File: src/rtl/hazard_unit.sv
// Hazard detection FSM: load-use and ID-resolved branch stalls, redirect squash.
// Optional perf counters when HAZARD_PERF_EN is defined.
module hazard_unit (
  input  logic       clk,
  input  logic       rst,
  input  logic [4:0] id_rs1,
  input  logic [4:0] id_rs2,
  input  logic       id_use_rs1,
  input  logic       id_use_rs2,
  input  logic       branch,
  input  logic       jump,
  input  logic [4:0] id_ex_rd,
  input  logic       id_ex_reg_we,
  input  logic       id_ex_mem_read,
  input  logic [4:0] ex_mem_rd,
  input  logic       ex_mem_reg_we,
  input  logic       ex_mem_mem_read,
  input  logic       redirect,
`ifdef HAZARD_PERF_EN
  output logic [31:0] stall_cycles,
  output logic [31:0] flush_count,
`endif
  output logic       pc_stall,
  output logic       if_id_stall,
  output logic       id_ex_bubble,
  output logic       if_id_flush,
  output logic       hz_busy
);

  typedef enum logic {RUN, STALL} state_t;

  state_t     state_q, state_d;
  logic [1:0] cnt_q, cnt_d;
  logic [1:0] need;
  logic       br;
  logic       m_ex;
  logic       m_mem;
  logic       stall;

  assign br = branch | jump;

  // x0 is hardwired zero, so it never carries a real dependence
  assign m_ex = id_ex_reg_we && (id_ex_rd != 5'd0) &&
    ((id_use_rs1 && id_ex_rd == id_rs1) ||
     (id_use_rs2 && id_ex_rd == id_rs2));

  assign m_mem = ex_mem_reg_we && (ex_mem_rd != 5'd0) &&
    ((id_use_rs1 && ex_mem_rd == id_rs1) ||
     (id_use_rs2 && ex_mem_rd == id_rs2));

  always_comb begin
    need = 2'd0;
    if (br && id_ex_mem_read && m_ex)
      need = 2'd2;
    else if (br && m_ex)
      need = 2'd1;
    else if (br && ex_mem_mem_read && m_mem)
      need = 2'd1;
    else if (!br && id_ex_mem_read && m_ex)
      need = 2'd1;
  end

  always_comb begin
    state_d = state_q;
    cnt_d   = cnt_q;
    stall   = 1'b0;
    case (state_q)
      RUN: begin
        cnt_d = 2'd0;
        if (need != 2'd0) begin
          stall   = 1'b1;
          cnt_d   = need - 2'd1;
          state_d = (need > 2'd1) ? STALL : RUN;
        end
      end
      STALL: begin
        stall = 1'b1;
        cnt_d = cnt_q - 2'd1;
        if (cnt_q == 2'd1)
          state_d = RUN;
      end
      default: begin
        state_d = RUN;
        cnt_d   = 2'd0;
      end
    endcase
  end

  always_ff @(posedge clk or posedge rst) begin
    if (rst) begin
      state_q <= RUN;
      cnt_q   <= 2'd0;
    end else begin
      state_q <= state_d;
      cnt_q   <= cnt_d;
    end
  end

  // Outputs are forced low combinationally so reset takes effect at once
  assign pc_stall     = !rst && stall;
  assign if_id_stall  = !rst && stall;
  assign id_ex_bubble = !rst && stall;
  assign if_id_flush  = !rst && redirect && !stall;
  assign hz_busy      = !rst && (state_q == STALL);

`ifdef HAZARD_PERF_EN
  logic [31:0] stall_cycles_q;
  logic [31:0] flush_count_q;

  always_ff @(posedge clk or posedge rst) begin
    if (rst) begin
      stall_cycles_q <= 32'd0;
      flush_count_q  <= 32'd0;
    end else begin
      if (pc_stall)
        stall_cycles_q <= stall_cycles_q + 32'd1;
      if (if_id_flush)
        flush_count_q <= flush_count_q + 32'd1;
    end
  end

  assign stall_cycles = stall_cycles_q;
  assign flush_count  = flush_count_q;
`endif

endmodule

File: config.mk
export PLATFORM = asap7
export DESIGN_NAME = hazard_unit
export DESIGN_NICKNAME = d
export VERILOG_FILES = /design/src/rtl/hazard_unit.sv
export SDC_FILE = /design/constraint.sdc
export NUM_CORES = 1
export LEC_CHECK = 0
export BUFFER_PORTS_ARGS = -buffer_cell BUFx4_ASAP7_75t_R
export CORE_MARGIN = 1
export CORE_UTILIZATION = 45
export CORNER = BC
export CTS_CLUSTER_DIAMETER = 25
export CTS_CLUSTER_SIZE = 40
export DETAILED_ROUTE_END_ITERATION = 6
export GPL_ROUTABILITY_DRIVEN = 0
export PLACE_DENSITY = 0.81
export REMOVE_ABC_BUFFERS = 1
export SETUP_SLACK_MARGIN = 2.0
export SKIP_CTS_REPAIR_TIMING = 1
export SYNTH_ARGS = -nofsm -noshare
export SYNTH_HDL_FRONTEND = slang
export SYNTH_SLANG_ARGS = --single-unit
File: constraint.sdc
# times in ps, capacitances in fF
create_clock -name clk -period 260 [get_ports clk]
set_input_delay 13 -clock clk [delete_from_list [all_inputs] [get_ports clk]]
set_output_delay 13 -clock clk [all_outputs]
set_load 3 [all_outputs]
==> flow_summary.toml, run 1 <==
[critical_path]
critical_path_class = "in2out"
crit_fanout = 3
cp_cell_sequence = "BUFx4, INVx1, OA222x2, AND5x2, OA21x2, OA31x2, BUFx4"
cp_num_cells = 7
r2r_slack_ps = 160
crit_required_ps = 247
crit_buf_inv = 3
reg2reg_depth = 2
cpMostUsedCell = "BUFx4"
crit_arrival_ps = 157
crit_path_end = "if_id_stall"
cp-end-kind = "output port"
critPathMaxStageDelay_ps = 28
timing.rr.start = "state_q"
slowest_stage = "AND5x2"
worstReg2RegEnd = "cnt_q[1]"
critPathLaunch = "ex_mem_rd[1]"
cpLargestDelayFamily = "compound AO/OA/AOI/OAI gates"
critPathLaunchType = "primary input"

[routing]
postRouteAntennaNets = 0
via_per_inst = 5.21
num_vias = 688
drt_first_pass_iters = 2
wl_um = 184
drt_iter0_drc = 12
wl_per_cell_um = 1.39
drc = 0

[power_and_ir_drop]
max-vdd-ir-drop_mv = 4.24
pwr_density_cell_nw_per_um2 = 11600
p_leak_nw = 8.40

[timing]
tightest_slew_ps = 27.3
max_freq_mhz = 5880
relSlewSlack_pct = 91.5
hold_violations = 0
finalCritPeriodShare_pct = 65.4
finalSetupTns_ps = 0
min_period_ps = 170
fin_worst_skew_ps = 0.799
maxSlewViolCount = 0
rsz0062_at_grt = "no"
finalSetupViolCount = 0

[clock_tree]
clk_latency_ps = 25
cts_max_level = 1
cts.clk_slew.worst_paths_ps = 7
cts_tree = "built"
clockBufferDepth = 2
cts_root_buffer = "BUFx2"
clock-sinks = 3
cts_buffers = 3

[finish]
nNetsFinal = 134
layout-area-overhead-vs-synth_pct = 60.2
drive_gt1_share_pct = 65.7
n_antenna_cell = 0
design_area_um2 = 12.7

[floorplan]
design.die.area_um2 = 38.3
rows = 15
die_h_um = 6.19
core_area_um2 = 16.8
pin_count = 36
start_util_pct = 46.9
die_w_um = 6.19

[yosys]
yosys_warnings = 1
syn_inst = 62
ys_seq_elements = 3
ys_types = 23
syn_area_per_cell_um2 = 0.127
syn_area_um2 = 7.90
ys_seq_area_share_pct = 14.4

[placement]
portBuffers = 35
placed_cell_area_um2 = 12.3
hpwl_um = 171

[global_routing]
first_global_vias = 772
grt_use_total_pct = 6.68
grt_max_degree = 6
grt_overflow = 0
grt_pass1_wl_um = 311

[outcome]
status = "finished clean"

[run]
cap_violations = 0

[hold_path]
hp-class = "in2async"
## stage by stage
step                worst slack [ps]  power (mW)  hold slack, ps  instances  util [%]
floorplan                        122      0.0817            6.64         62         -
global placement                91.2       0.116            29.5        127      73.0
detailed placement              90.1       0.117            29.4        127      73.0
CTS                             89.8       0.147           -3.06        131      74.7
global route                    86.0       0.153            9.43        132      75.2
finish                          89.9       0.147            9.02        132      75.2
## cells by family after synthesis
group	Yosys count	synth area share [%]
AO/OA/AOI/OAI	11	17.7
XOR/XNOR	16	33.0
buffers and inverters	10	6.27
flip-flops	3	14.4
AND/OR/NAND/NOR	21	28.0
other	1	0.554
## report_power, final
part	internal, mW	leakage [nW]	total [mW]	switching (mW)
Clock	0.0201	0.174	0.0295	0.00940
Sequential	0.0247	0.308	0.0297	0.00495
Combinational	0.0535	7.92	0.0876	0.0341
Total	0.0983	8.40	0.147	0.0485
## sequential cells by signal, summed over array words and instances (netlist names)
register,cells
cnt_q,2
state_q,1
## worst min-delay path, stage by stage
cell	delay (ps)
BUFx2	11
BUFx4	18
INVx1	12
## synth_stat cells, drive strengths merged
master	number	area, um^2
OR5	1	0.117
NAND2	3	0.262
AOI22	1	0.146
OA211	1	0.117
AND3	3	0.262
AO32	2	0.233
TIEHI	1	0.0437
OR3	1	0.0875
AND4	4	0.408
OA31	1	0.219
OA222	1	0.175
NOR3	1	0.160
NOR2	1	0.0875
AND2	3	0.262
XNOR2	16	2.61
AND5	1	0.292
DFFASRHQN	3	1.14
OA21	5	0.510
INV	8	0.350
BUF	2	0.146
OR4	1	0.102
OR2	2	0.175
## worst min path at each step
stage                     cells past startpoint  endpoint  start  slack [ps]
after CTS                                     2  cnt_q[1]    rst          -3
final                                         3  cnt_q[1]    rst           9
after detailed placement                      2  cnt_q[1]    rst          29
after floorplan                               1  cnt_q[0]    rst           7
after global placement                        2  cnt_q[1]    rst          29
after global routing                          3  cnt_q[1]    rst           9
## per-layer routing
layer,GRT usage (%),routed length (um)
M5,1.80,8
M6,0,0
M2,12.7,59
M7,0,0
M4,4.68,27
M3,13.6,89
## cells in the final DEF (no fill, tap or decap), types with 2 or more instances in the layout
master	synthesis	final
BUFx4	0	35
OA21x2	5	5
AND3x1	3	3
AND2x2	3	3
TIEHIx1	1	3
DFFASRHQNx1	3	3
AO32x1	2	2
BUFx2	2	5
AND4x1	4	4
XNOR2x2	13	13
XNOR2x1	3	3
INVx1	8	8
OR2x2	2	2
NAND2x1	3	3
## layout make-up
| class | count | area, um^2 |
|---|---|---|
| fill | 92 | 4.18 |
| clock buffer | 4 | 0.292 |
| inverter | 8 | 0.350 |
| tie | 3 | 0.131 |
| timing repair buffer | 36 | 3.65 |
| sequential | 3 | 1.14 |
| tap | 30 | 0.875 |
| multi-input combinational | 48 | 6.23 |
(Power assumes the default switching activity.)
==> run 2, diff against run 1 <==
Settings changed: ABC_AREA set to 1, PLACE_DENSITY 0.81 to 0.78.
Clock period 260 ps to 170 ps, I/O delays scaled along.
==> run 2 against run 1 <==
Against the previous run:
- utilization decreased by 2.4 points
- routed wire length decreased by 2.7%
- total power increased by 63%
- critical path depth decreased by 2
- cell count increased by 9.8%
- first-iteration DRC count decreased by 75%
- die area increased by 10%
- sequential cell count unchanged
- via count increased by 0.44%
- design area increased by 10%
- critical endpoint is now if_id_flush
- largest cell class unchanged
==> flow_summary.toml, run 2 <==
[timing]
tightest_slew_ps = 35.1
hold_violations = 0
rsz0062_at_grt = "no"
finalCritPeriodShare_pct = 93.6
min_period_ps = 159
holdWs_ps = 4.47
finalSetupTns_ps = 0
finalSetupViolCount = 0
max_freq_mhz = 6280
relSlewSlack_pct = 89.0
maxSlewViolCount = 0
fin_worst_skew_ps = 1.03

[power_and_ir_drop]
p_leak_nw = 9.14
pwr_density_cell_nw_per_um2 = 17200
fin_total_pwr_mw = 0.240
max-vdd-ir-drop_mv = 5.05

[run]
cap_violations = 0

[global_routing]
grt_max_degree = 5
grt_overflow = 0
first_global_vias = 772
grt_pass1_wl_um = 307
grt_use_total_pct = 5.74

[yosys]
synthTopCellsByCount = "NOR2x1, XOR2x2, INVx1, XOR2x1"
yosys_warnings = 1
ys_seq_elements = 3
async_flop_share_pct = 100
synthTopCellsByArea = "XOR2x2, XOR2x1, NOR2x1"
post-synth-top-count-cell = "NOR2x1"
synth_top_cell_by_area = "XOR2x2"
synthFlopType = "DFFASRHQNx1"
syn_area_per_cell_um2 = 0.125
ys_types = 20
syn_inst = 73
syn_area_um2 = 9.11
yosysTopAreaCellShare_pct = 19.4
ys_seq_area_share_pct = 12.5

[clock_tree]
clock-sinks = 3
cts_root_buffer = "BUFx2"
cts_tree = "built"
cts.clk_slew.worst_paths_ps = 7
cts_buffers = 3
clockBufferDepth = 2
cts_max_level = 1
clk_latency_ps = 25

[finish]
fin_util_pct = 72.8
nNetsFinal = 145
nFillCells = 110
largest_register_ffs = 2
n_antenna_cell = 0
top_register = "cnt_q"
layout-area-overhead-vs-synth_pct = 52.8
most-common-layout-cells = "BUFx4, NOR2x1, XOR2x2, XOR2x1, INVx1"
drive_gt1_share_pct = 49.6
layout_commonest_cell = "BUFx4"
design_area_um2 = 13.9
largest_registers = "cnt_q x2, state_q x1"

[critical_path]
crit_fanout = 4
crit_arrival_ps = 151
cp-end-kind = "output port"
timing.rr.start = "state_q"
crit_required_ps = 162
critPathLaunch = "state_q"
critical_path_class = "reg2out"
critPathLaunchType = "flip-flop"

[floorplan]
die_h_um = 6.50
pin_count = 36
die_w_um = 6.50
start_util_pct = 47.6
core_area_um2 = 19.1
design.die.area_um2 = 42.3
rows = 16

[routing]
drc = 0
postRouteAntennaNets = 0
num_vias = 691
wl_per_cell_um = 1.23
drt_first_pass_iters = 2
drt_iter0_drc = 3
wl_um = 179
via_per_inst = 4.77

[hold_path]
hp-class = "in2async"

[placement]
hpwl_um = 179
placed_cell_area_um2 = 13.6
portBuffers = 35

[outcome]
status = "finished clean"
==> run 2: cells by family after synthesis <==
kind of cell / share of synthesized area (%)
compound gates: 11.5
simple gates: 32.3
xor+xnor: 36.6
flops: 12.5
other cells: 0.480
buf+inv: 6.56
==> run 2: worst paths after layout <==
| check | endpoint | slack [ps] | cells after the start |
|---|---|---|---|
| worst min register to register | cnt_q[1] | 40 | 1 |
| min in group clk | state_q | 16 | 5 |
| worst max-delay path | if_id_flush | 11 | 5 |
| max in group asynchronous | cnt_q[0] | 154 | 3 |
| worst max register to register | cnt_q[0] | 49 | 3 |
| worst min-delay path | state_q | 4 | 3 |
==> run 2: layout make-up <==
class,count,area (um^2),share of cell area (%)
Inverter,10,0.452,3.25
Tap cell,32,0.933,6.70
Sequential cell,3,1.14,8.17
Timing Repair Buffer,36,3.65,26.2
Tie cell,3,0.131,0.942
Clock buffer,4,0.292,2.09
Multi-Input combinational cell,57,7.33,52.7
==> run 2: where the power goes <==
| part | total, mW | internal (mW) | switching (mW) | leakage, nW |
|---|---|---|---|---|
| clock | 0.0445 | 0.0306 | 0.0138 | 0.174 |
| combinational | 0.149 | 0.0793 | 0.0694 | 8.66 |
| sequential | 0.0467 | 0.0364 | 0.0102 | 0.307 |
==> run 2: per-layer routing <==
metal | share of wire [%] | GRT usage (%) | wire [um]
M3 | 45 | 10.9 | 80
M7 | 0 | 0 | 0
M2 | 33 | 11.3 | 59
M5 | 7.8 | 3.18 | 14
M6 | 0 | 0 | 0
M4 | 15 | 2.80 | 26
==> run 2: critical path, cell delays in order, from the launching register on <==
cell	delay, ps
DFFASRHQNx1	51
INVx1	17
AOI21x1	15
NAND2x2	14
NOR2x2	7
BUFx4	20
==> run 2: through the flow <==
step | worst slack (ps) | std cells
6_report | 10.9 | 145
2_1_floorplan | 53.5 | 73
4_1_cts | 10.1 | 144
3_5_place_dp | 22.9 | 140
3_3_place_gp | 25.1 | 140
5_1_grt | 5.07 | 145
==> run 3, diff against run 2 <==
Settings changed: PLACE_DENSITY 0.78 to 0.81.
==> run 3 against run 2 <==
Against the previous run:
- sequential share of layout area stayed put
- maximum frequency is 1.1% higher
- setup slack better by 1.8 ps
- critical path type unchanged
- global-route usage is 0.082 points lower
- critical endpoint unchanged
- design area stayed put
==> flow_summary.toml, run 3 (synthesis gave the netlist of run 2 again) <==
[finish]
nNetsFinal = 145
most-common-layout-cells = "BUFx4, NOR2x1, XOR2x2, XOR2x1, INVx1"
top_register = "cnt_q"
largest_register_ffs = 2
layout-area-overhead-vs-synth_pct = 52.8
drive_gt1_share_pct = 49.6
n_antenna_cell = 0
layout_commonest_cell = "BUFx4"
nFillCells = 105
largest_registers = "cnt_q x2, state_q x1"

[clock_tree]
cts.clk_slew.worst_paths_ps = 7
cts_root_buffer = "BUFx2"
cts_max_level = 1
clk_latency_ps = 25
clock-sinks = 3
clockBufferDepth = 2
cts_tree = "built"
cts_buffers = 3

[floorplan]
core_area_um2 = 19.1
die_h_um = 6.50
rows = 16
design.die.area_um2 = 42.3
start_util_pct = 47.6
die_w_um = 6.50
pin_count = 36

[outcome]
status = "finished clean"

[routing]
num_vias = 705
postRouteAntennaNets = 0
drt_first_pass_iters = 2
drc = 0
wl_um = 179
drt_iter0_drc = 1
via_per_inst = 4.86
wl_per_cell_um = 1.23

[placement]
hpwl_um = 177
portBuffers = 35

[timing]
max_freq_mhz = 6350
finalSetupViolCount = 0
relSlewSlack_pct = 89.1
min_period_ps = 157
maxSlewViolCount = 0
finalSetupTns_ps = 0
fin_worst_skew_ps = 0.776
hold_violations = 0
rsz0062_at_grt = "no"
tightest_slew_ps = 35.0
finalCritPeriodShare_pct = 92.6

[power_and_ir_drop]
fin_total_pwr_mw = 0.240
pwr_density_cell_nw_per_um2 = 17200
netSwitchingPower_mw = 0.0936
internal_power_mw = 0.146
pwr-share-comb_pct = 62.2
swShare_pct = 39.0
p_leak_nw = 9.14
pwr-share-clk_pct = 18.4
max-vdd-ir-drop_mv = 6.35
seqPwrFrac_pct = 19.4

[global_routing]
grt_max_degree = 5
first_global_vias = 811
grt_overflow = 0
grt_pass1_wl_um = 309
grt_use_total_pct = 5.65

[run]
cap_violations = 0

[critical_path]
crit_required_ps = 162
r2r_slack_ps = 50
critPathLaunchType = "flip-flop"
critPathLaunch = "state_q"
reg2reg_depth = 3
crit_fanout = 4
worstReg2RegEnd = "cnt_q[0]"
crit_arrival_ps = 149
cp-end-kind = "output port"
timing.rr.start = "state_q"
critical_path_class = "reg2out"

[hold_path]
hp-class = "in2async"
[run 3: cell counts in the layout (fill, tap and decap cells not counted)]
No cell type changed its count.
[run 3: layer usage]
metal,part of all wire (%),global-route usage (%),wire (um),up-vias
M7,0,0,0,-
M6,0,0,0,0
M5,10,3.28,18,0
M4,12,2.90,21,19
M3,45,10.7,81,52
M2,32,11.0,58,346
M1,-,-,-,288
[run 3: worst max path at each step]
stage,end,slack [ps],cells after the start
final,if_id_flush,13,5
after global routing,if_id_flush,7,5
after CTS,if_id_flush,12,5
after detailed placement,id_ex_bubble,24,8
after global placement,pc_stall,24,8
after floorplan,id_ex_bubble,53,3
[run 3: final cells by class]
cell class / instances / area (um^2) / area share, %
timing repair buffer: 36 / 3.65 / 26.2
clock buffer: 4 / 0.292 / 2.09
tap: 32 / 0.933 / 6.70
sequential: 3 / 1.14 / 8.17
tie: 3 / 0.131 / 0.942
multi-input combinational: 57 / 7.33 / 52.7
inverter: 10 / 0.452 / 3.25
[run 3: stage by stage]
step / setup WS, ps / instance area (um^2) / std cells / utilization, % / hold WS, ps
after floorplan: 53.5 / 9.05 / 73 / - / 2.96
after global placement: 24.3 / 13.6 / 140 / 70.9 / 25.3
after detailed placement: 23.5 / 13.6 / 140 / 70.9 / 25.3
after CTS: 12.1 / 13.9 / 144 / 72.4 / -6.14
after global routing: 6.82 / 13.9 / 145 / 72.8 / 4.87
final: 12.6 / 13.9 / 145 / 72.8 / 5.73
[run 3: power groups by stage]
stage | logic (mW) | registers (mW) | clock network, mW
2_1_floorplan | 0.0951 | 0.0453 | 0
6_report | 0.149 | 0.0466 | 0.0442
4_1_cts | 0.150 | 0.0464 | 0.0443
3_3_place_gp | 0.148 | 0.0464 | 0
3_5_place_dp | 0.149 | 0.0467 | 0
5_1_grt | 0.155 | 0.0469 | 0.0459
[run 3: critical path, cell delays in order, from the launching register on]
cell	delay, ps
DFFASRHQNx1	51
INVx1	17
AOI21x1	15
NAND2x2	14
NOR2x2	7
BUFx4	20
